This design was run with a modified .lib file in place of the original IHP SG13G2 PDK's. Gate delays, capacitances and power were changed (see the excerpt below), so these are not the results of the original IHP SG13G2. The PDK's .lef, .gds and wire RC files are unchanged.

`src/rtl/arb_defs.sv`:
```
// Shared definitions for the round-robin mux arbiter: FSM encodings,
// burst counter width and the round-robin search result type.
package arb_defs;

  localparam int CNT_W = 4;

  localparam logic [0:0] ST_IDLE = 1'b0;
  localparam logic [0:0] ST_BUSY = 1'b1;

  typedef struct packed {
    logic       found;
    logic [1:0] idx;
  } rr_pick_t;

endpackage

```
`src/rtl/MUX_4to1.sv`:
```
// Team 4:1 single-bit multiplexer: Y = I[S].
module MUX_4to1 (
  input  logic [3:0] I,
  input  logic [1:0] S,
  output logic       Y
);

  // Select one data bit by the 2-bit select.
  always_comb begin
    Y = 1'b0;
    case (S)
      2'd0:    Y = I[0];
      2'd1:    Y = I[1];
      2'd2:    Y = I[2];
      2'd3:    Y = I[3];
      default: Y = 1'b0;
    endcase
  end

endmodule

```
`src/rtl/rr_mux_arbiter.sv`:
```
// Round-robin arbiter owning a shared 4:1 mux. One requester holds the
// channel for at most BURST consecutive cycles; grant, select and valid are
// registered, the channel output Y follows I[S] combinationally.
module rr_mux_arbiter
  import arb_defs::*;
#(
  parameter int BURST = 4
) (
  input  logic       clk,
  input  logic       rst,
  input  logic [3:0] req,
  input  logic [3:0] I,
  output logic [3:0] gnt,
  output logic [1:0] S,
  output logic       Y,
  output logic       valid
);

  logic [0:0]       state_r;
  logic [CNT_W-1:0] cnt_r;
  logic [1:0]       last_r;

  logic [0:0]       state_nxt_s;
  logic [3:0]       gnt_nxt_s;
  logic [1:0]       s_nxt_s;
  logic             valid_nxt_s;
  logic [CNT_W-1:0] cnt_nxt_s;
  logic [1:0]       last_nxt_s;

  logic [3:0]       cand_req_s;
  rr_pick_t         pick_s;
  logic             burst_end_s;

  // One-hot decode of a requester index.
  function automatic logic [3:0] onehot(input logic [1:0] idx);
    onehot = 4'b0001 << idx;
  endfunction

  // Round-robin search: first set bit at or after (last+1) mod 4, wrapping.
  function automatic rr_pick_t rr_pick(input logic [3:0] req_v,
                                       input logic [1:0] last_v);
    rr_pick_t   res;
    logic [1:0] idx_v;
    res.found = 1'b0;
    res.idx   = 2'd0;
    for (int k = 1; k <= 4; k++) begin
      idx_v = last_v + 2'(k);
      if (!res.found && req_v[idx_v]) begin
        res.found = 1'b1;
        res.idx   = idx_v;
      end
    end
    return res;
  endfunction

  // Candidates for the next winner: in BUSY the current owner is excluded so
  // a waiting requester always wins over a re-grant.
  always_comb begin
    cand_req_s = req;
    if (state_r == ST_BUSY) begin
      cand_req_s = req & ~onehot(S);
    end else begin
      cand_req_s = req;
    end
  end

  assign pick_s      = rr_pick(cand_req_s, last_r);
  assign burst_end_s = !req[S] || (cnt_r == CNT_W'(BURST - 1));

  // Next-state logic: grant, switch, re-grant or release to IDLE.
  always_comb begin
    state_nxt_s = state_r;
    gnt_nxt_s   = gnt;
    s_nxt_s     = S;
    valid_nxt_s = valid;
    cnt_nxt_s   = cnt_r;
    last_nxt_s  = last_r;
    case (state_r)
      ST_IDLE: begin
        if (pick_s.found) begin
          state_nxt_s = ST_BUSY;
          gnt_nxt_s   = onehot(pick_s.idx);
          s_nxt_s     = pick_s.idx;
          valid_nxt_s = 1'b1;
          cnt_nxt_s   = '0;
          last_nxt_s  = pick_s.idx;
        end else begin
          state_nxt_s = ST_IDLE;
        end
      end
      ST_BUSY: begin
        if (!burst_end_s) begin
          cnt_nxt_s = cnt_r + CNT_W'(1);
        end else if (pick_s.found) begin
          gnt_nxt_s   = onehot(pick_s.idx);
          s_nxt_s     = pick_s.idx;
          valid_nxt_s = 1'b1;
          cnt_nxt_s   = '0;
          last_nxt_s  = pick_s.idx;
        end else if (req[S]) begin
          // Sole requester at burst end: fresh burst for the same owner.
          cnt_nxt_s   = '0;
          last_nxt_s  = S;
        end else begin
          // Nobody requesting: drop the grant, S keeps its last value.
          state_nxt_s = ST_IDLE;
          gnt_nxt_s   = 4'b0000;
          valid_nxt_s = 1'b0;
          cnt_nxt_s   = '0;
        end
      end
      default: begin
        state_nxt_s = ST_IDLE;
        gnt_nxt_s   = 4'b0000;
        valid_nxt_s = 1'b0;
        cnt_nxt_s   = '0;
      end
    endcase
  end

  // State and registered outputs; reset leaves req[0] with first priority.
  always_ff @(posedge clk) begin
    if (rst) begin
      state_r <= ST_IDLE;
      gnt     <= 4'b0000;
      S       <= 2'b00;
      valid   <= 1'b0;
      cnt_r   <= '0;
      last_r  <= 2'd3;
    end else begin
      state_r <= state_nxt_s;
      gnt     <= gnt_nxt_s;
      S       <= s_nxt_s;
      valid   <= valid_nxt_s;
      cnt_r   <= cnt_nxt_s;
      last_r  <= last_nxt_s;
    end
  end

  MUX_4to1 u_mux (
    .I (I),
    .S (S),
    .Y (Y)
  );

endmodule

```
`config.mk`:
```
export PLATFORM = ihp-sg13g2
export DESIGN_NAME = rr_mux_arbiter
export DESIGN_NICKNAME = d
export VERILOG_FILES = /design/src/rtl/arb_defs.sv /design/src/rtl/MUX_4to1.sv /design/src/rtl/rr_mux_arbiter.sv
export SDC_FILE = /design/constraint.sdc
export NUM_CORES = 1
export LEC_CHECK = 0
export BUFFER_PORTS_ARGS = -buffer_cell sg13g2_buf_2
export CORE_UTILIZATION = 23
export DETAILED_ROUTE_END_ITERATION = 10
export LIB_FILES = /design/modified/sg13g2_stdcell_typ_1p20V_25C.lib
export SYNTH_ARGS = -nofsm -noshare
export SYNTH_HDL_FRONTEND = slang
export SYNTH_SLANG_ARGS = --single-unit
```
`constraint.sdc`:
```
create_clock -name clk -period 1.7 [get_ports clk]
set_input_delay 0.34 -clock clk [delete_from_list [all_inputs] [get_ports clk]]
set_output_delay 0.34 -clock clk [all_outputs]
set_load 0.05 [all_outputs]
```
`ihp-sg13g2_excerpts/config.mk`:
```
# From ihp-sg13g2/config.mk (excerpt)
# A value set with ?= is a default, which the design's own settings replace.
export DONT_USE_CELLS += \
sg13g2_lgcp_1 \
sg13g2_sighold \
sg13g2_slgcp_1 \
sg13g2_dfrbp_2
export MIN_ROUTING_LAYER    ?= Metal2
export MAX_ROUTING_LAYER    ?= Metal5
```
`ihp-sg13g2_excerpts/tech.lef`:
```
# From ihp-sg13g2/lef/sg13g2_tech.lef (excerpt)
LAYER Metal1
  TYPE ROUTING ;
  DIRECTION HORIZONTAL ;
  PITCH 0.42 ;
  WIDTH 0.16 ;
END Metal1
LAYER Metal2
  TYPE ROUTING ;
  DIRECTION VERTICAL ;
  PITCH 0.48 ;
  WIDTH 0.20 ;
END Metal2
LAYER Metal3
  TYPE ROUTING ;
  DIRECTION HORIZONTAL ;
  PITCH 0.42 ;
  WIDTH 0.20 ;
END Metal3
LAYER Metal4
  TYPE ROUTING ;
  DIRECTION VERTICAL ;
  PITCH 0.48 ;
  WIDTH 0.20 ;
END Metal4
LAYER Metal5
  TYPE ROUTING ;
  DIRECTION HORIZONTAL ;
  PITCH 0.42 ;
  WIDTH 0.20 ;
END Metal5
# From ihp-sg13g2/lef/sg13g2_stdcell.lef (excerpt)
SITE CoreSite
  CLASS CORE ;
  SIZE 0.48 BY 3.78 ;
END CoreSite
```
`ihp-sg13g2_excerpts/setRC.tcl`:
```
# From ihp-sg13g2/setRC.tcl (excerpt)
# kohm/um and pF/um, for estimates until the routed wires are extracted.
set_layer_rc -layer Metal2 -resistance 2.53519E-03 -capacitance 1.69121E-04
set_layer_rc -layer Metal3 -resistance 1.54329E-03 -capacitance 1.82832E-04
set_layer_rc -layer Metal4 -resistance 6.31424E-04 -capacitance 1.66454E-04
set_layer_rc -layer Metal5 -resistance 6.84051E-04 -capacitance 8.57431E-05
set_wire_rc -signal -resistance 2.07259E-03 -capacitance 1.73072E-04
set_wire_rc -clock -resistance 2.48603E-03 -capacitance 1.44812E-04
```
`ihp-sg13g2_excerpts/modified/cells.lib`:
```
/* Modified .lib (not the original IHP SG13G2 values) */
/* An excerpt, not the whole library; the values are the modified ones that the flow read. Cells:
   for some kinds of gate, the type with the most instances after synthesis of the first run. It
   also covers part of the worst setup path after layout of the first run. Some of that path's arcs
   have their delay table, with only the index points near the path's slews and loads. Of an arc's
   conditions, only those that set its delay on the path are kept. Further tables are examples, with
   their first few index points only. Other cells, attributes and tables are omitted. */
/* /design/modified/sg13g2_stdcell_typ_1p20V_25C.lib (modified) */
library (sg13g2_stdcell_typ_1p20V_25C) {
  delay_model : table_lookup;
  capacitive_load_unit (1,pf);
  leakage_power_unit : "1pW";
  time_unit : "1ns";
  voltage_unit : "1V";
  nom_voltage : 1.2;
  power_lut_template (POWER_7x7ds1) {
    variable_1 : input_transition_time;
    variable_2 : total_output_net_capacitance;
  }
  lu_table_template (TIMING_DELAY_7x7ds1) {
    variable_1 : input_net_transition;
    variable_2 : total_output_net_capacitance;
  }
  power_lut_template (passive_POWER_7x1ds1) {
    variable_1 : input_transition_time;
  }
  cell (sg13g2_a21oi_1) {
    area : 9.072;
    cell_leakage_power : 59.528;
    pin (Y) {
      direction : "output";
      function : "!((A1*A2)+B1)";
      timing () {
        related_pin : "A2";
        timing_sense : negative_unate;
        timing_type : combinational;
        cell_rise (TIMING_DELAY_7x7ds1) {
          index_1 ("0.0186, 0.0966");
          index_2 ("0.001, 0.0234, 0.039");
          values ( \
            "0.0384618, 0.130516, 0.193759", \
            "0.0581871, 0.153746, 0.217087" \
          );
        }
      }
    }
    pin (A1) {
      direction : "input";
      capacitance : 0.00331531;
      rise_capacitance : 0.00328451;
      fall_capacitance : 0.00334611;
    }
    pin (A2) {
      direction : "input";
      capacitance : 0.00335444;
      rise_capacitance : 0.0034054;
      fall_capacitance : 0.00330348;
    }
    pin (B1) {
      direction : "input";
      capacitance : 0.00316612;
      rise_capacitance : 0.00324368;
      fall_capacitance : 0.00308857;
    }
  }
  cell (sg13g2_and2_1) {
    area : 9.072;
    cell_leakage_power : 86.6943;
    pin (X) {
      direction : "output";
      function : "(A*B)";
      timing () {
        related_pin : "A";
        timing_sense : positive_unate;
        timing_type : combinational;
        cell_rise (TIMING_DELAY_7x7ds1) {
          index_1 ("0.0186, 0.0966");
          index_2 ("0.001, 0.0234, 0.039");
          values ( \
            "0.0550269, 0.112118, 0.148392", \
            "0.0817444, 0.139643, 0.175854" \
          );
        }
      }
    }
    pin (A) {
      direction : "input";
      capacitance : 0.00358501;
      rise_capacitance : 0.00358756;
      fall_capacitance : 0.00358244;
    }
    pin (B) {
      direction : "input";
      capacitance : 0.00357593;
      rise_capacitance : 0.00365119;
      fall_capacitance : 0.00350066;
    }
  }
  cell (sg13g2_buf_1) {
    area : 7.2576;
    pin (X) {
      direction : "output";
      function : "A";
      timing () {
        related_pin : "A";
        timing_sense : positive_unate;
        timing_type : combinational;
        cell_fall (TIMING_DELAY_7x7ds1) {
          index_1 ("0.174, 0.3294");
          index_2 ("0.001, 0.0234, 0.039");
          values ( \
            "0.123343, 0.191253, 0.232271", \
            "0.155288, 0.227669, 0.268576" \
          );
        }
      }
    }
    pin (A) {
      direction : "input";
      capacitance : 0.00235393;
      rise_capacitance : 0.00238444;
      fall_capacitance : 0.00232341;
    }
  }
  cell (sg13g2_buf_8) {
    area : 23.5872;
    cell_leakage_power : 415.614;
    pin (X) {
      direction : "output";
      function : "A";
    }
    pin (A) {
      direction : "input";
      capacitance : 0.00890841;
      rise_capacitance : 0.0090572;
      fall_capacitance : 0.00875963;
    }
  }
  cell (sg13g2_dfrbpq_1) {
    area : 48.9888;
    cell_leakage_power : 423.728;
    pin (Q) {
      direction : "output";
      function : "IQ";
      timing () {
        related_pin : "CLK";
        timing_sense : non_unate;
        timing_type : rising_edge;
        cell_rise (TIMING_DELAY_7x7ds1) {
          index_1 ("0.0186, 0.0966");
          index_2 ("0.001, 0.0234, 0.039, 0.0648");
          values ( \
            "0.184448, 0.261436, 0.312549, 0.397356", \
            "0.228782, 0.306448, 0.357698, 0.442082" \
          );
        }
      }
    }
    pin (CLK) {
      direction : "input";
      capacitance : 0.00304665;
      rise_capacitance : 0.00326629;
      fall_capacitance : 0.0027904;
      internal_power () {
        rise_power (passive_POWER_7x1ds1) {
          index_1 ("0.0186, 0.0966");
          values ( \
            "0.0178958, 0.01727" \
          );
        }
      }
    }
    pin (D) {
      direction : "input";
      capacitance : 0.00156158;
      rise_capacitance : 0.00155048;
      fall_capacitance : 0.00157269;
    }
    pin (RESET_B) {
      direction : "input";
      capacitance : 0.00559533;
      rise_capacitance : 0.00560625;
      fall_capacitance : 0.00558622;
    }
    ff (IQ,IQN) {
      clear : "RESET_B'";
      clocked_on : "CLK";
      next_state : "D";
    }
  }
  cell (sg13g2_inv_1) {
    area : 5.4432;
    cell_leakage_power : 36.5419;
    pin (Y) {
      direction : "output";
      function : "!(A)";
      timing () {
        related_pin : "A";
        timing_sense : negative_unate;
        timing_type : combinational;
        cell_rise (TIMING_DELAY_7x7ds1) {
          index_1 ("0.0186, 0.0966");
          index_2 ("0.001, 0.0234, 0.039");
          values ( \
            "0.0199478, 0.08235, 0.124293", \
            "0.0386384, 0.123558, 0.167172" \
          );
        }
      }
    }
    pin (A) {
      direction : "input";
      capacitance : 0.00321154;
      rise_capacitance : 0.0032695;
      fall_capacitance : 0.0031536;
    }
  }
  cell (sg13g2_mux2_2) {
    area : 19.9584;
    pin (X) {
      direction : "output";
      function : "(!S*A0)+(S*A1)";
      timing () {
        related_pin : "S";
        timing_sense : negative_unate;
        timing_type : combinational;
        when : "(A0 * !A1)";
        cell_fall (TIMING_DELAY_7x7ds1) {
          index_1 ("0.174, 0.3294");
          index_2 ("0.001, 0.0468");
          values ( \
            "0.16526, 0.225823", \
            "0.188855, 0.249383" \
          );
        }
      }
    }
    pin (A0) {
      direction : "input";
      capacitance : 0.0029384;
      rise_capacitance : 0.00298024;
      fall_capacitance : 0.00289656;
    }
    pin (A1) {
      direction : "input";
      capacitance : 0.00304779;
      rise_capacitance : 0.00308977;
      fall_capacitance : 0.0030058;
    }
    pin (S) {
      direction : "input";
      capacitance : 0.00534471;
      rise_capacitance : 0.00539392;
      fall_capacitance : 0.0052955;
    }
  }
  cell (sg13g2_mux4_1) {
    area : 38.1024;
    cell_leakage_power : 348.731;
    pin (X) {
      direction : "output";
      function : "(A0*(!S0*!S1))+(A1*(S0*!S1))+(A2*(!S0*S1))+(A3*(S0*S1))";
      internal_power () {
        related_pin : "S1";
        rise_power (POWER_7x7ds1) {
          index_1 ("0.0186, 0.0966, 0.174");
          index_2 ("0.001, 0.0234");
          values ( \
            "0.0104854, 0.0109073", \
            "0.0108991, 0.0114101", \
            "0.0112826, 0.011669" \
          );
        }
      }
    }
    pin (A0) {
      direction : "input";
      capacitance : 0.00294934;
      rise_capacitance : 0.00299543;
      fall_capacitance : 0.00290326;
    }
    pin (A1) {
      direction : "input";
      capacitance : 0.00292532;
      rise_capacitance : 0.00296858;
      fall_capacitance : 0.00288208;
    }
    pin (A2) {
      direction : "input";
      capacitance : 0.00294791;
      rise_capacitance : 0.00299217;
      fall_capacitance : 0.00290366;
    }
    pin (A3) {
      direction : "input";
      capacitance : 0.00301338;
      rise_capacitance : 0.00305639;
      fall_capacitance : 0.00297035;
    }
    pin (S0) {
      direction : "input";
      capacitance : 0.00874371;
      rise_capacitance : 0.0104205;
      fall_capacitance : 0.00706691;
    }
    pin (S1) {
      direction : "input";
      capacitance : 0.00531913;
      rise_capacitance : 0.0053777;
      fall_capacitance : 0.00526057;
    }
  }
  cell (sg13g2_nand2_1) {
    area : 7.2576;
    cell_leakage_power : 61.7467;
    pin (Y) {
      direction : "output";
      function : "!(A*B)";
    }
    pin (A) {
      direction : "input";
      capacitance : 0.00409802;
      rise_capacitance : 0.00415725;
      fall_capacitance : 0.00403879;
    }
    pin (B) {
      direction : "input";
      capacitance : 0.00422893;
      rise_capacitance : 0.00439636;
      fall_capacitance : 0.00406148;
    }
  }
  cell (sg13g2_nand3b_1) {
    area : 12.7008;
    pin (Y) {
      direction : "output";
      function : "!(!A_N*B*C)";
      timing () {
        related_pin : "C";
        timing_sense : negative_unate;
        timing_type : combinational;
        cell_fall (TIMING_DELAY_7x7ds1) {
          index_1 ("0.0186, 0.0966");
          index_2 ("0.0234, 0.039");
          values ( \
            "0.153123, 0.22583", \
            "0.177022, 0.250119" \
          );
        }
      }
    }
    pin (A_N) {
      direction : "input";
      capacitance : 0.00315604;
      rise_capacitance : 0.00319858;
      fall_capacitance : 0.00311348;
    }
    pin (B) {
      direction : "input";
      capacitance : 0.00422179;
      rise_capacitance : 0.00437188;
      fall_capacitance : 0.00407168;
    }
    pin (C) {
      direction : "input";
      capacitance : 0.00424557;
      rise_capacitance : 0.00441783;
      fall_capacitance : 0.00407331;
    }
  }
  cell (sg13g2_nor2_1) {
    area : 7.2576;
    cell_leakage_power : 33.9986;
    pin (Y) {
      direction : "output";
      function : "!(A+B)";
      timing () {
        related_pin : "B";
        timing_sense : negative_unate;
        timing_type : combinational;
        cell_rise (TIMING_DELAY_7x7ds1) {
          index_1 ("0.0186, 0.0966");
          index_2 ("0.001, 0.0234, 0.039");
          values ( \
            "0.0244562, 0.11584, 0.178004", \
            "0.0402396, 0.1402, 0.202433" \
          );
        }
      }
    }
    pin (A) {
      direction : "input";
      capacitance : 0.00450021;
      rise_capacitance : 0.00445803;
      fall_capacitance : 0.00454239;
    }
    pin (B) {
      direction : "input";
      capacitance : 0.00432021;
      rise_capacitance : 0.0044293;
      fall_capacitance : 0.0042111;
    }
  }
  cell (sg13g2_o21ai_1) {
    area : 9.072;
    cell_leakage_power : 69.652;
    pin (Y) {
      direction : "output";
      function : "!((A1+A2)*B1)";
      timing () {
        related_pin : "A2";
        timing_sense : negative_unate;
        timing_type : combinational;
        cell_rise (TIMING_DELAY_7x7ds1) {
          index_1 ("0.0186, 0.0966, 0.174");
          index_2 ("0.001, 0.0234");
          values ( \
            "0.0409387, 0.151455", \
            "0.0615282, 0.176394", \
            "0.0759794, 0.200757" \
          );
        }
      }
      internal_power () {
        related_pin : "B1";
        rise_power (POWER_7x7ds1) {
          index_1 ("0.0186, 0.0966");
          index_2 ("0.001, 0.0234");
          values ( \
            "0.00239933, 0.00312693", \
            "0.00218205, 0.00279254" \
          );
        }
      }
    }
    pin (A1) {
      direction : "input";
      capacitance : 0.00502361;
      rise_capacitance : 0.00516163;
      fall_capacitance : 0.00488559;
    }
    pin (A2) {
      direction : "input";
      capacitance : 0.00497749;
      rise_capacitance : 0.00525603;
      fall_capacitance : 0.00469895;
    }
    pin (B1) {
      direction : "input";
      capacitance : 0.00478235;
      rise_capacitance : 0.00491643;
      fall_capacitance : 0.00464826;
    }
  }
  cell (sg13g2_or3_1) {
    area : 12.7008;
    cell_leakage_power : 63.4;
    pin (X) {
      direction : "output";
      function : "(A+B+C)";
      timing () {
        related_pin : "A";
        timing_sense : positive_unate;
        timing_type : combinational;
        cell_rise (TIMING_DELAY_7x7ds1) {
          index_1 ("0.0186, 0.0966");
          index_2 ("0.001, 0.0234, 0.039");
          values ( \
            "0.0497084, 0.101792, 0.135448", \
            "0.0811903, 0.133577, 0.167203" \
          );
        }
      }
    }
    pin (A) {
      direction : "input";
      capacitance : 0.0033725;
      rise_capacitance : 0.00338625;
      fall_capacitance : 0.00335876;
    }
    pin (B) {
      direction : "input";
      capacitance : 0.00328592;
      rise_capacitance : 0.00333369;
      fall_capacitance : 0.00323814;
    }
    pin (C) {
      direction : "input";
      capacitance : 0.003124;
      rise_capacitance : 0.00324921;
      fall_capacitance : 0.00299881;
    }
  }
  cell (sg13g2_tiehi) {
    area : 7.2576;
    cell_leakage_power : 24.9684;
    pin (L_HI) {
      direction : "output";
      function : "1";
    }
  }
  cell (sg13g2_xor2_1) {
    area : 14.5152;
    cell_leakage_power : 144.157;
    pin (X) {
      direction : "output";
      function : "(A^B)";
      timing () {
        related_pin : "A";
        timing_sense : non_unate;
        timing_type : combinational;
        cell_rise (TIMING_DELAY_7x7ds1) {
          index_1 ("0.0186, 0.0966, 0.174");
          index_2 ("0.001, 0.0234, 0.039");
          values ( \
            "0.060488, 0.196387, 0.289464", \
            "0.0899598, 0.23048, 0.32386", \
            "0.107996, 0.259179, 0.35334" \
          );
        }
      }
    }
    pin (A) {
      direction : "input";
      capacitance : 0.00821574;
      rise_capacitance : 0.00831352;
      fall_capacitance : 0.00811794;
    }
    pin (B) {
      direction : "input";
      capacitance : 0.00734392;
      rise_capacitance : 0.00745998;
      fall_capacitance : 0.00722786;
    }
  }
}
```
The following results are with the modified .lib, not the original.
# Word level (Yosys, flattened, before mapping)
# Index checks and enable logic that the tools add are counted.
# totals
word_cells,81
register_bits,14
# op_classes
eq_ne,8
n_bitwise,3
shifts,2
n_reduce_logical,11
order_cmp,5
n_mux,42
add_sub_neg,4
# ops
operator,n
4-bit two-way mux,7
4-bit case mux with 2 select lines,2
"2-bit by 3-bit less-than comparator with 1-bit output, second input constant",5
1-bit two-way mux,13
2-bit two-way mux,6
3-bit two-way mux,4
1-bit binary-select mux with 2-bit select,5
2-bit case mux with 2 select lines,2
"1-bit by 2-bit left shift with 4-bit output, first input constant",2
3-bit AND reduction,2
"2-bit adder, second input constant",2
"4-bit by 1-bit adder with 4-bit output, second input constant",1
4-bit bitwise AND,1
"2-bit equality test, second input constant",2
"4-bit by 2-bit equality test with 1-bit output, second input constant",1
1-bit zero test,4
4-bit NOT,1
1-bit case mux with 2 select lines,2
1-bit case mux with 4 select lines,1
1-bit logical AND,3
"3-bit by 1-bit inequality test with 1-bit output, second input constant",1
"3-bit inequality test, second input constant",1
"2-bit by 1-bit adder with 2-bit output, second input constant",1
"2-bit by 1-bit equality test with 1-bit output, second input constant",1
5 further kinds,5

# Longest topological paths before layout
# Gate-level depths: netlist of the first run.
# logic_depth
ltp_word,20
ltp_mapped,8

# Cells and area by module
# Synthesis of the first run repeated with hierarchy kept, for this count alone.
# hier_totals
hier_cells,120
area_unflattened_um2,1763.3
# modules_own_cells
module,cells_each,instances,seq_area_each_um2,area_each_um2
rr_mux_arbiter,119,1,685.8,1725.2
MUX_4to1,1,1,0.0,38.1

# Least setup slack after synthesis of the first run
# Ideal clock, no wire load.
# synth_timing
kind,reg2reg
startpoint,reg S[0]
endpoint,reg last_r[1]
setup_time_ns,0.138
arrival_time_ns,1.389
required_time_ns,1.562
stages_incl_launch_ff,9
path_slack_ns,0.173
path_buffers,2
synth_period_minus_slack_ns,1.527
path_cell_list,dfrbpq_1 > buf_16 > xor2_1 > a22oi_1 > nand3b_1 > buf_8 > o21ai_1 > nand2_1 > a21o_1
# synth_between
elab_chain_len,19
elab_cells_between_ends,34
classes_between,eq/ne: 3; shift: 1; mux: 19; bitwise: 2; reduce/logical: 9
# synth_lines
item,line_no,rtl
start: declaration,rr_mux_arbiter.sv:14,"output logic [1:0] S,"
start signal: assignment,rr_mux_arbiter.sv:133,S <= s_nxt_s;
1-bit by 2-bit left shift with 4-bit output,rr_mux_arbiter.sv:36,onehot = 4'b0001 << idx;
4-bit NOT,rr_mux_arbiter.sv:61,cand_req_s = req & ~onehot(S);
4-bit bitwise AND,rr_mux_arbiter.sv:61,
4-bit two-way mux,rr_mux_arbiter.sv:60,if (state_r == ST_BUSY) begin
1-bit binary-select mux with 2-bit select,rr_mux_arbiter.sv:48,if (!res.found && req_v[idx_v]) begin
1-bit two-way mux (not written as such),rr_mux_arbiter.sv:48,
3-bit two-way mux,rr_mux_arbiter.sv:48,
1-bit zero test,rr_mux_arbiter.sv:48,
[... 3 more ...],-,
1-bit logical AND,rr_mux_arbiter.sv:48,
3-bit two-way mux,rr_mux_arbiter.sv:48,
1-bit zero test,rr_mux_arbiter.sv:48,
1-bit logical AND,rr_mux_arbiter.sv:48,
3-bit two-way mux,rr_mux_arbiter.sv:48,
2-bit two-way mux,rr_mux_arbiter.sv:94,end else if (pick_s.found) begin
2-bit two-way mux,rr_mux_arbiter.sv:92,if (!burst_end_s) begin
2-bit case mux with 2 select lines,rr_mux_arbiter.sv:78,case (state_r)
end signal: assignment,rr_mux_arbiter.sv:136,last_r <= last_nxt_s;
end: declaration,rr_mux_arbiter.sv:21,logic [1:0] last_r;
# Parallel ways exist; a longest one is shown, timed or not. The select of a mux whose other input is x is not followed.
# A chain may end at the register's enable or synchronous reset.

# Worst setup path in the final report of the first run
# layout_timing
startpoint,reg S[0]
endpoint,reg cnt_r[0]
# layout_between
elab_chain_len,17
elab_cells_between_ends,29
classes_between,eq/ne: 1; shift: 1; mux: 17; bitwise: 2; reduce/logical: 8
# layout_lines
item,line_no,rtl
1-bit by 2-bit left shift with 4-bit output,rr_mux_arbiter.sv:36,
4-bit NOT,rr_mux_arbiter.sv:61,
4-bit bitwise AND,rr_mux_arbiter.sv:61,
4-bit two-way mux,rr_mux_arbiter.sv:60,
1-bit binary-select mux with 2-bit select,rr_mux_arbiter.sv:48,
1-bit two-way mux (not written as such),rr_mux_arbiter.sv:48,
3-bit two-way mux,rr_mux_arbiter.sv:48,
1-bit zero test,rr_mux_arbiter.sv:48,
1-bit logical AND,rr_mux_arbiter.sv:48,
3-bit two-way mux,rr_mux_arbiter.sv:48,
1-bit zero test,rr_mux_arbiter.sv:48,
1-bit logical AND,rr_mux_arbiter.sv:48,
3-bit two-way mux,rr_mux_arbiter.sv:48,
1-bit zero test,rr_mux_arbiter.sv:48,
1-bit logical AND,rr_mux_arbiter.sv:48,
3-bit two-way mux,rr_mux_arbiter.sv:48,
2-bit inequality test (no line),-,
end signal: assignment,rr_mux_arbiter.sv:135,cnt_r <= cnt_nxt_s;
end: declaration,rr_mux_arbiter.sv:20,logic [CNT_W-1:0] cnt_r;
# Parallel ways exist; a longest one is shown, timed or not. The select of a mux whose other input is x is not followed.

# Use of the excerpt's cells after synthesis of the first run
# synth_cell_usage
cell_type,n,total_area_um2
o21ai_1,16,145.2
nor2_1,15,108.9
dfrbpq_1,14,685.8
nand2_1,10,72.6
a21oi_1,9,81.6
nand3b_1,7,88.9
inv_1,6,32.7
buf_8,4,94.3
mux4_1,3,114.3
or3_1,3,38.1
and2_1,3,27.2
mux2_2,2,39.9
buf_1,2,14.5
xor2_1,1,14.5
tiehi,1,7.3
other types (12),27,326.4
total,123,1892.2

# Cell delays on the worst setup path of the routed design of the first run
# Loads are pin plus wire capacitance. Wire resistance can move a delay away from a plain table lookup.
# layout_path_start
kind,reg2reg
launch_clk_at_ns,0.2107
# layout_path_arcs
cell_type,arc,edge_in_out,input_wire_delay_ns,input_transition_ns,load_pF,cell_delay_ns,out_arrival_ns
dfrbpq_1,CLK->Q,rise->rise,0.0000,0.0590,0.0315,0.3110,0.5217
buf_1,A->X,rise->rise,0.0006,0.1573,0.0377,0.2409,0.7632
mux2_2,S->X,rise->fall,0.0002,0.1865,0.0055,0.1730,0.9364
o21ai_1,A2->Y,fall->rise,0.0000,0.0311,0.0101,0.0896,1.0261
nand3b_1,C->Y,rise->fall,0.0001,0.0937,0.0256,0.1862,1.2124
buf_1,A->X,fall->fall,0.0003,0.1843,0.0158,0.1704,1.3831
nor2_1,B->Y,fall->rise,0.0002,0.0708,0.0183,0.1100,1.4933
nand2_1,B->Y,rise->fall,0.0001,0.1171,0.0040,0.0609,1.5543
a21oi_1,A2->Y,fall->rise,0.0000,0.0370,0.0034,0.0532,1.6076
# layout_path_end
arrival_time_ns,1.6076
required_time_ns,1.7767
path_slack_ns,0.1692

The following results are with the modified .lib, not the original.
==> results of run 1 <==
## critical path: stages, from the launching register on
cell	delay (ns)
dfrbpq_1	0.31
buf_1	0.24
mux2_2	0.17
o21ai_1	0.09
nand3b_1	0.19
buf_1	0.17
nor2_1	0.11
nand2_1	0.06
a21oi_1	0.05
## logic make-up (layout without fill, tap and decap cells)
group / after synthesis / count (layout)
buffers and inverters: 13 / 33
AOI/OAI and AO/OA: 35 / 35
other: 1 / 14
xor gates and xnor gates: 1 / 1
and+or+nand+nor: 53 / 53
DFF: 14 / 14
muxes: 6 / 6
## worst max-delay path by stage
stage	from	endpoint	slack [ns]
4_1_cts	S[0]	last_r[1]	0.16
3_3_place_gp	S[0]	last_r[1]	0.25
3_5_place_dp	S[0]	last_r[1]	0.20
2_1_floorplan	S[0]	last_r[1]	0.17
6_report	S[0]	cnt_r[0]	0.17
5_1_grt	S[0]	last_r[1]	0.03
## power groups by stage
| stage | Clock [mW] | Combinational [mW] | Sequential [mW] |
|---|---|---|---|
| final | 0.189 | 0.723 | 0.933 |
| after global routing | 0.207 | 0.783 | 0.940 |
| after CTS | 0.195 | 0.732 | 0.934 |
| after detailed placement | 0 | 0.726 | 0.947 |
| after global placement | 0 | 0.728 | 0.945 |
| after floorplan | 0 | 0.626 | 1.01 |
## area by class of cell
class | count | share of cell area
tie cells | 14 | 0.04882
clock buffers | 3 | 0.02092
inverters | 6 | 0.01569
repair buffers | 24 | 0.09852
flip-flops and latches | 14 | 0.3296
multi-input cells | 95 | 0.4865
## metal layers
layer / wire, um / up-vias / track usage / part of all wire
Metal5: 5 / - / 0 / 0.0015
Metal1: - / 494 / - / -
Metal4: 41 / 2 / 0 / 0.012
Metal3: 1657 / 5 / 0.05041 / 0.49
Metal2: 1667 / 382 / 0.07788 / 0.49
## state kept, by name, summed over array words and instances, names as in the netlist
signal,flops
cnt_r,4
valid,1
gnt,4
last_r,2
S,2
state_r,1
## cell usage in the layout (no fill, tap or decap), drive strengths merged
cell type and n:
buf 27, o21ai 16, nor2 15, dfrbpq 14, tiehi 14, nand2 10, a21oi 10, nand2b 7
nand3b 7, inv 6, a22oi 5, mux4 3, and2 3, a21o 3, or3 3, mux2 3
nor2b 2, nor3 2, nand4 2, or2 2, xor2 1, a221oi 1
## stage by stage
stage | util | hold WS [ns]
finish | 0.2653 | 0.3301
global route | 0.2653 | 0.3284
CTS | 0.2653 | 0.3270
detailed placement | 0.2597 | 0.3107
global placement | 0.2597 | 0.3089
floorplan | - | 0.3137
==> impl_metrics.env, run 1 <==
export IMPL_status="finished clean"
export IMPL_viasPerCell=5.660
export IMPL_drive_gt1_frac=0.1538
export IMPL_syn_area_sq_um=1892
export IMPL_power_per_cell_area_nw_per_um2=886.5
export IMPL_maxSlewViolCount=0
export IMPL_crit_path_end_kind="flop"
export IMPL_yosysTopAreaCell="dfrbpq_1"
export IMPL_cp_required_ns=1.78
export IMPL_fin_skew_ns=0.003079
export IMPL_syn_inst=123
export IMPL_synth_main_ff_cell="dfrbpq_1"
export IMPL_cts_root_buf="buf_4"
export IMPL_grt_pass1_wl_mm=5.464
export IMPL_drc=0
export IMPL_vias=883
export IMPL_coreArea_sq_um=7845
export IMPL_hp_start="gnt[1]"
export IMPL_nWellTaps=0
export IMPL_reg2reg_slack_ns=0.17
export IMPL_io_pins=18
export IMPL_worstPathArrival_ns=1.61
export IMPL_p_clk_frac=0.102
export IMPL_htree_levels=1
export IMPL_timing_final_hold_violations=0
export IMPL_hp_class="reg -> reg"
export IMPL_synth_comb_area_leader="simple AND/OR/NAND/NOR gates"
export IMPL_drv_fanout=0
export IMPL_sw_frac_of_total=0.2882
export IMPL_p_sw_uw=531.7
export IMPL_place_hpwl_mm=2.747
export IMPL_fin_area_sq_um=2081
export IMPL_fill_cells=558
export IMPL_synth_area_leaders="dfrbpq_1, o21ai_1, mux4_1"
export IMPL_synth_area_per_cell_sq_um=15.39
export IMPL_irDropWorstVdd_uv=3507
export IMPL_routed_wl_mm=3.372
export IMPL_synth_mux_area_frac=0.09109
export IMPL_layout_setup_ws_ns=0.1691
export IMPL_worstHoldPathCells=2
export IMPL_worstMarginPinSlew_ns=0.2773
export IMPL_synth_warnings=1
export IMPL_place_area_sq_um=2038
export IMPL_r2r_end="cnt_r[0]"
export IMPL_seq_area_sq_um=685.8
export IMPL_timing_final_crit_share=0.9005
export IMPL_combPwrFrac=0.392
export IMPL_row_count=23
export IMPL_synth_simple_gate_area_frac=0.2522
export IMPL_synthToLayoutAreaGrowth_pct=9.971
export IMPL_ys_types=27
export IMPL_ctsResizeCount=0
export IMPL_clk_pin_slew_ns=0.06
export IMPL_first_iter_violations=52
export IMPL_avgRoutedWirePerCell_um=21.62
export IMPL_cts_setup_buffers=0
export IMPL_critical_path_class="reg -> reg"
export IMPL_initial_core_util=0.2412
export IMPL_synth_most_common_cell="o21ai_1"
export IMPL_portBuffers=17
export IMPL_seq_power_share=0.506
export IMPL_antenna_found_initial=0
export IMPL_total_power_mw=1.845
export IMPL_worstRegToRegCells=8
export IMPL_min_period_ns=1.531
export IMPL_synth_xor_area_frac=0.007671
export IMPL_holdBufCountCts=0
export IMPL_fin_setup_tns_ns=0
export IMPL_ys_seq_elements=14
export IMPL_overflow=0
export IMPL_gp_congestion=0.4630
export IMPL_cts_buffers=3
export IMPL_ant_nets=0
export IMPL_place_ws_ns=0.1959
export IMPL_yosysTopAreaCellShare=0.3625
export IMPL_nets=168
export IMPL_synth_compound_area_frac=0.1840
export IMPL_p_leak_nw=162.4
export IMPL_cts_sinks=14
export IMPL_max_freq_mhz=653.2
export IMPL_cp_start_kind="flop"
export IMPL_cp_max_fo=6
export IMPL_setup_viol=0
export IMPL_grt_use_total=0.03124
export IMPL_multi_input_area_sq_um=1012
export IMPL_cts_tree="done"
export IMPL_ys_seq_area_frac=0.3625
export IMPL_die_w_um=125.7
export IMPL_hold_path_endpoint="gnt[1]"
export IMPL_dp_cells=153
export IMPL_dieArea_sq_um=15800
export IMPL_grt_max_degree=9
export IMPL_drv_cap=0
export IMPL_p_int_mw=1.313
export IMPL_first_pass_iters=4
export IMPL_grt_pass1_vias=891
export IMPL_dieHeight_um=125.7
export IMPL_instances_no_fill=156
export IMPL_insertion_delay_ns=0.21
export IMPL_reg2reg_from="S[0]"
export IMPL_synth_commonest_cells="o21ai_1, nor2_1, dfrbpq_1"
export IMPL_cts_path_max_buffers=2
export IMPL_diodes=0
export IMPL_relSlewSlack=0.8894
export IMPL_grt_setup_unrepaired="false"
Power figures use the tool's default switching activity.
==> run 2: changes to the inputs <==
--- a/config.mk
+++ b/config.mk
@@ -6,6 +6,7 @@
 export NUM_CORES = 1
 export LEC_CHECK = 0
 export BUFFER_PORTS_ARGS = -buffer_cell sg13g2_buf_2
+export CORE_ASPECT_RATIO = 1.5
 export CORE_UTILIZATION = 23
 export DETAILED_ROUTE_END_ITERATION = 10
 export LIB_FILES = /design/modified/sg13g2_stdcell_typ_1p20V_25C.lib
The following results are with the modified .lib, not the original.
==> run 2 against run 1 <==
Highest routed layer is now Metal4; hold slack got worse by 0.014 ns; wire length decreased by 2.4%; clock-buffer cell count unchanged; final cell count unchanged; largest power group unchanged; global-route usage decreased by 0.14 points; sequential power increased by 0.4%; clock skew increased by 0.0013 ns; first-iteration DRC count increased by 31%; critical path depth decreased by 1; critical endpoint is now gnt[0]; register-to-register slack got worse by 0.04 ns; via count increased by 1.9%.
==> impl_metrics.env, run 2 (same netlist as run 1, synthesis figures left out) <==
export IMPL_status="finished clean"
export IMPL_drive_gt1_frac=0.1538
export IMPL_io_pins=18
export IMPL_layout_common_cells="buf_2, o21ai_1, nor2_1"
export IMPL_row_count=29
export IMPL_drv_cap=0
export IMPL_irDropWorstVdd_uv=8481
export IMPL_first_iter_violations=68
export IMPL_viasPerCell=5.769
export IMPL_wirelength_metal2_mm=2.061
export IMPL_worstMarginPinSlew_ns=0.2687
export IMPL_dieArea_sq_um=15930
export IMPL_timing_final_hold_violations=0
export IMPL_power_per_cell_area_nw_per_um2=887.5
export IMPL_worstPathArrival_ns=1.64
export IMPL_use_metal3=0.03965
export IMPL_die_w_um=109.1
export IMPL_p_leak_nw=168.0
export IMPL_htree_levels=1
export IMPL_vias=900
export IMPL_place_area_sq_um=2038
export IMPL_avgRoutedWirePerCell_um=21.09
export IMPL_cts_path_max_buffers=2
export IMPL_layout_commonest_cell="buf_2"
export IMPL_fin_area_sq_um=2081
export IMPL_place_ws_ns=0.1890
export IMPL_overflow=0
export IMPL_cts_sinks=14
export IMPL_timing_final_crit_share=0.9252
export IMPL_drv_fanout=0
export IMPL_setup_viol=0
export IMPL_wl_metal4_um=58
export IMPL_grt_pass1_wl_mm=5.414
export IMPL_cts_setup_buffers=0
export IMPL_place_hpwl_mm=2.783
export IMPL_wl_metal3_mm=1.169
export IMPL_crit_path_end_kind="flop"
export IMPL_holdBufCountCts=0
export IMPL_grt_pass1_vias=905
export IMPL_fin_skew_ns=0.004379
export IMPL_cts_root_buf="buf_4"
export IMPL_grt_max_degree=9
export IMPL_nets=168
export IMPL_largest_registers="cnt_r (4), gnt (4)"
export IMPL_reg2reg_from="S[0]"
export IMPL_hp_start="rst"
export IMPL_clk_pin_slew_ns=0.06
export IMPL_cp_required_ns=1.77
export IMPL_total_power_mw=1.847
export IMPL_critical_path_class="reg -> reg"
export IMPL_portBuffers=17
export IMPL_hp_class="in -> reg"
export IMPL_cp_max_fo=8
export IMPL_maxSlewViolCount=0
export IMPL_grt_use_total=0.02984
export IMPL_grt_busiest_layer="Metal2"
export IMPL_use_metal2=0.08615
export IMPL_routed_wl_mm=3.290
export IMPL_crit_start="S[0]"
export IMPL_nWellTaps=0
export IMPL_cp_start_kind="flop"
export IMPL_grt_setup_unrepaired="false"
export IMPL_fill_cells=577
export IMPL_fin_setup_tns_ns=0
export IMPL_antenna_found_initial=0
export IMPL_coreArea_sq_um=8050
export IMPL_initial_core_util=0.2351
export IMPL_cts_buffers=3
export IMPL_cts_tree="done"
export IMPL_ant_nets=0
export IMPL_first_pass_iters=4
export IMPL_min_period_ns=1.573
export IMPL_drc=0
export IMPL_gp_congestion=0.4419
export IMPL_ctsResizeCount=0
export IMPL_synthToLayoutAreaGrowth_pct=9.971
export IMPL_dieHeight_um=146.1
export IMPL_multi_input_area_sq_um=1012
export IMPL_diodes=0
export IMPL_relSlewSlack=0.8928
export IMPL_metal4_usage=0
export IMPL_max_freq_mhz=635.8
export IMPL_insertion_delay_ns=0.21
export IMPL_seq_area_sq_um=685.8
export IMPL_layout_setup_ws_ns=0.1271
==> run 2: cell counts in the layout (fill, tap and decap cells not counted) <==
Identical to the previous run, type by type.
==> run 2: worst max-delay path, stage by stage, from the launching register on <==
cell and delay (ns):
dfrbpq_1 0.35, xor2_1 0.21, a22oi_1 0.20, nand3b_1 0.11
buf_1 0.22, nand2_1 0.16, or3_1 0.13, o21ai_1 0.05
==> run 2: power by group <==
group / internal (mW) / switching (mW) / total, mW
sequential: 0.881 / 0.0561 / 0.937
clock: 0.115 / 0.0724 / 0.187
combinational: 0.320 / 0.403 / 0.723
==> run 2: final timing paths <==
| check | endpoint | slack (ns) | cells past startpoint |
|---|---|---|---|
| worst max-delay path | gnt[0] | 0.13 | 7 |
| worst max register to register | gnt[0] | 0.13 | 7 |
| worst min-delay path | S[1] | 0.32 | 2 |
| worst min register to register | valid | 0.32 | 2 |
==> run 2: stage by stage <==
stage	hold WS, ns	cells	utilization
floorplan	0.3137	136	-
global placement	0.3155	153	0.2531
detailed placement	0.3113	153	0.2531
CTS	0.3124	156	0.2585
global route	0.3262	156	0.2585
finish	0.3163	156	0.2585
==> run 2: area by class of cell <==
type | count | share of cell area
clock buffer | 3 | 0.02092
inverter | 6 | 0.01569
multi-input combinational | 95 | 0.4865
sequential | 14 | 0.3296
tie | 14 | 0.04882
timing repair buffer | 24 | 0.09852
==> run 2: metal layers <==
metal | part of all wire | vias to the layer above
Metal5 | 0 | -
Metal4 | 0.018 | 0
Metal3 | 0.36 | 12
Metal2 | 0.63 | 389
Metal1 | - | 499
==> run 3: changes to the inputs <==
--- a/config.mk
+++ b/config.mk
@@ -5,6 +5,7 @@
 export SDC_FILE = /design/constraint.sdc
 export NUM_CORES = 1
 export LEC_CHECK = 0
+export ABC_AREA = 1
 export BUFFER_PORTS_ARGS = -buffer_cell sg13g2_buf_2
 export CORE_ASPECT_RATIO = 1.5
 export CORE_UTILIZATION = 23
The following results are with the modified .lib, not the original.
==> run 3 against run 2 <==
Final cell count rose by 10%; clock power fell by 3%; critical endpoint is now Y; highest routed layer unchanged; die area fell by 3.5%; cell area fell by 0.52%.
==> impl_metrics.env, run 3 <==
export IMPL_status="finished clean"
export IMPL_critPathSlowestCell="dfrbpq_1"
export IMPL_grt_setup_unrepaired="false"
export IMPL_grt_pass1_vias=917
export IMPL_hp_class="in -> reg"
export IMPL_synth_area_per_cell_sq_um=12.87
export IMPL_grt_use_total=0.02833
export IMPL_yosysTopAreaCellShare=0.3807
export IMPL_ant_nets=0
export IMPL_avgRoutedWirePerCell_um=18.41
export IMPL_yosysTopAreaCell="dfrbpq_1"
export IMPL_synth_main_ff_cell="dfrbpq_1"
export IMPL_die_w_um=107.3
export IMPL_portBuffers=17
export IMPL_crit_chain="inv_2, nor2_1, a22oi_1, nand2_1, buf_2"
export IMPL_layout_common_cells="nand2_1, nor2_1, buf_2"
export IMPL_synth_warnings=1
export IMPL_combPwrFrac=0.410
export IMPL_cts_tree="done"
export IMPL_relSlewSlack=0.8857
export IMPL_nWellTaps=0
export IMPL_power_per_cell_area_nw_per_um2=954.8
export IMPL_routed_wl_mm=3.166
export IMPL_cp_required_ns=1.36
export IMPL_timing_final_crit_share=0.7930
export IMPL_min_period_ns=1.348
export IMPL_cts_setup_buffers=0
export IMPL_crit_path_end_kind="output pin"
export IMPL_first_pass_iters=4
export IMPL_drv_cap=0
export IMPL_synth_area_leaders="dfrbpq_1, nand2_1, nor2_1"
export IMPL_p_leak_nw=155.0
export IMPL_coreArea_sq_um=7620
export IMPL_max_freq_mhz=741.8
export IMPL_sw_frac_of_total=0.3423
export IMPL_diodes=0
export IMPL_insertion_delay_ns=0.21
export IMPL_cp_buffers_inverters=2
export IMPL_vias=900
export IMPL_viasPerCell=5.233
export IMPL_max_stage_delay_ns=0.40
export IMPL_drc=0
export IMPL_irDropWorstVdd_uv=13240
export IMPL_row_count=28
export IMPL_maxSlewViolCount=0
export IMPL_io_pins=18
export IMPL_synth_most_common_cell="nand2_1"
export IMPL_clk_pin_slew_ns=0.06
export IMPL_cp_max_fo=8
export IMPL_holdBufCountCts=0
export IMPL_synthToLayoutAreaGrowth_pct=14.90
export IMPL_ctsResizeCount=0
export IMPL_first_iter_violations=22
export IMPL_gp_congestion=0.4644
export IMPL_fin_skew_ns=0.002226
export IMPL_p_sw_uw=676.7
export IMPL_total_power_mw=1.977
export IMPL_overflow=0
export IMPL_ys_seq_area_frac=0.3807
export IMPL_largest_registers="cnt_r (4), gnt (4)"
export IMPL_critical_path_class="reg -> out"
export IMPL_drive_gt1_frac=0.2674
export IMPL_cts_sinks=14
export IMPL_grt_pass1_wl_mm=4.989
export IMPL_dieArea_sq_um=15380
export IMPL_syn_inst=140
export IMPL_cp_start_kind="flop"
export IMPL_worstMarginPinSlew_ns=0.2866
export IMPL_p_clk_frac=0.092
export IMPL_grt_max_degree=9
export IMPL_place_hpwl_mm=2.691
export IMPL_fin_setup_tns_ns=0
export IMPL_seq_power_share=0.498
export IMPL_nets=184
export IMPL_timing_final_hold_violations=0
export IMPL_p_int_mw=1.300
export IMPL_path_delay_family="flip-flops"
export IMPL_ys_seq_elements=14
export IMPL_layout_commonest_cell="nand2_1"
export IMPL_cts_root_buf="buf_4"
export IMPL_syn_area_sq_um=1802
export IMPL_initial_core_util=0.2364
export IMPL_dieHeight_um=143.4
export IMPL_cts_path_max_buffers=2
export IMPL_synth_commonest_cells="nand2_1, nor2_1, a21oi_1"
export IMPL_worstPathArrival_ns=1.01
export IMPL_setup_viol=0
export IMPL_ys_types=24
export IMPL_drv_fanout=0
export IMPL_fill_cells=556
export IMPL_cts_buffers=3
export IMPL_antenna_found_initial=0
export IMPL_htree_levels=1
## run 3: power by group through the flow
stage / Sequential, mW / Clock [mW] / Combinational, mW
finish: 0.984 / 0.182 / 0.810
detailed placement: 0.999 / 0 / 0.812
CTS: 0.987 / 0.189 / 0.817
global placement: 0.999 / 0 / 0.810
global route: 0.994 / 0.203 / 0.892
floorplan: 1.06 / 0 / 0.581
## run 3: cell families after synthesis
family / synth area share
other cells: 0.004029
compound gates: 0.1711
flops: 0.3807
xor+xnor: 0.01611
buf+inv: 0.07957
simple gates: 0.3485
## run 3: final timing paths
| check | from | end | slack [ns] | depth (start not counted) |
|---|---|---|---|---|
| hold / removal | rst | cnt_r[3] | 0.31 | 2 |
| setup reg to reg | S[0] | gnt[1] | 0.41 | 11 |
| hold reg to reg | gnt[3] | gnt[3] | 0.33 | 2 |
| setup / recovery | S[0] | Y | 0.35 | 5 |
## run 3: cell type report
class	instances	area, sq um	area share
Tie cell	14	101.6	0.04908
Sequential cell	14	685.8	0.3313
Multi-Input combinational cell	107	965.3	0.4663
Clock buffer	3	43.55	0.02103
Timing Repair Buffer	18	161.5	0.07800
Inverter	16	112.5	0.05434
## run 3: routing by layer
metal	wire length, um	GRT usage
Metal2	1785	0.07555
Metal5	0	0
Metal4	72	0
Metal3	1308	0.04156
## run 3: through the flow
step	setup slack, ns	hold WS, ns	std cells	cell area, sq um	util
after floorplan	0.4162	0.3091	153	1896	-
after global placement	0.4246	0.3090	169	2027	0.2660
after detailed placement	0.4148	0.3138	169	2027	0.2660
after CTS	0.3411	0.3059	172	2070	0.2717
after global routing	0.2462	0.3027	172	2070	0.2717
final	0.3519	0.3056	172	2070	0.2717
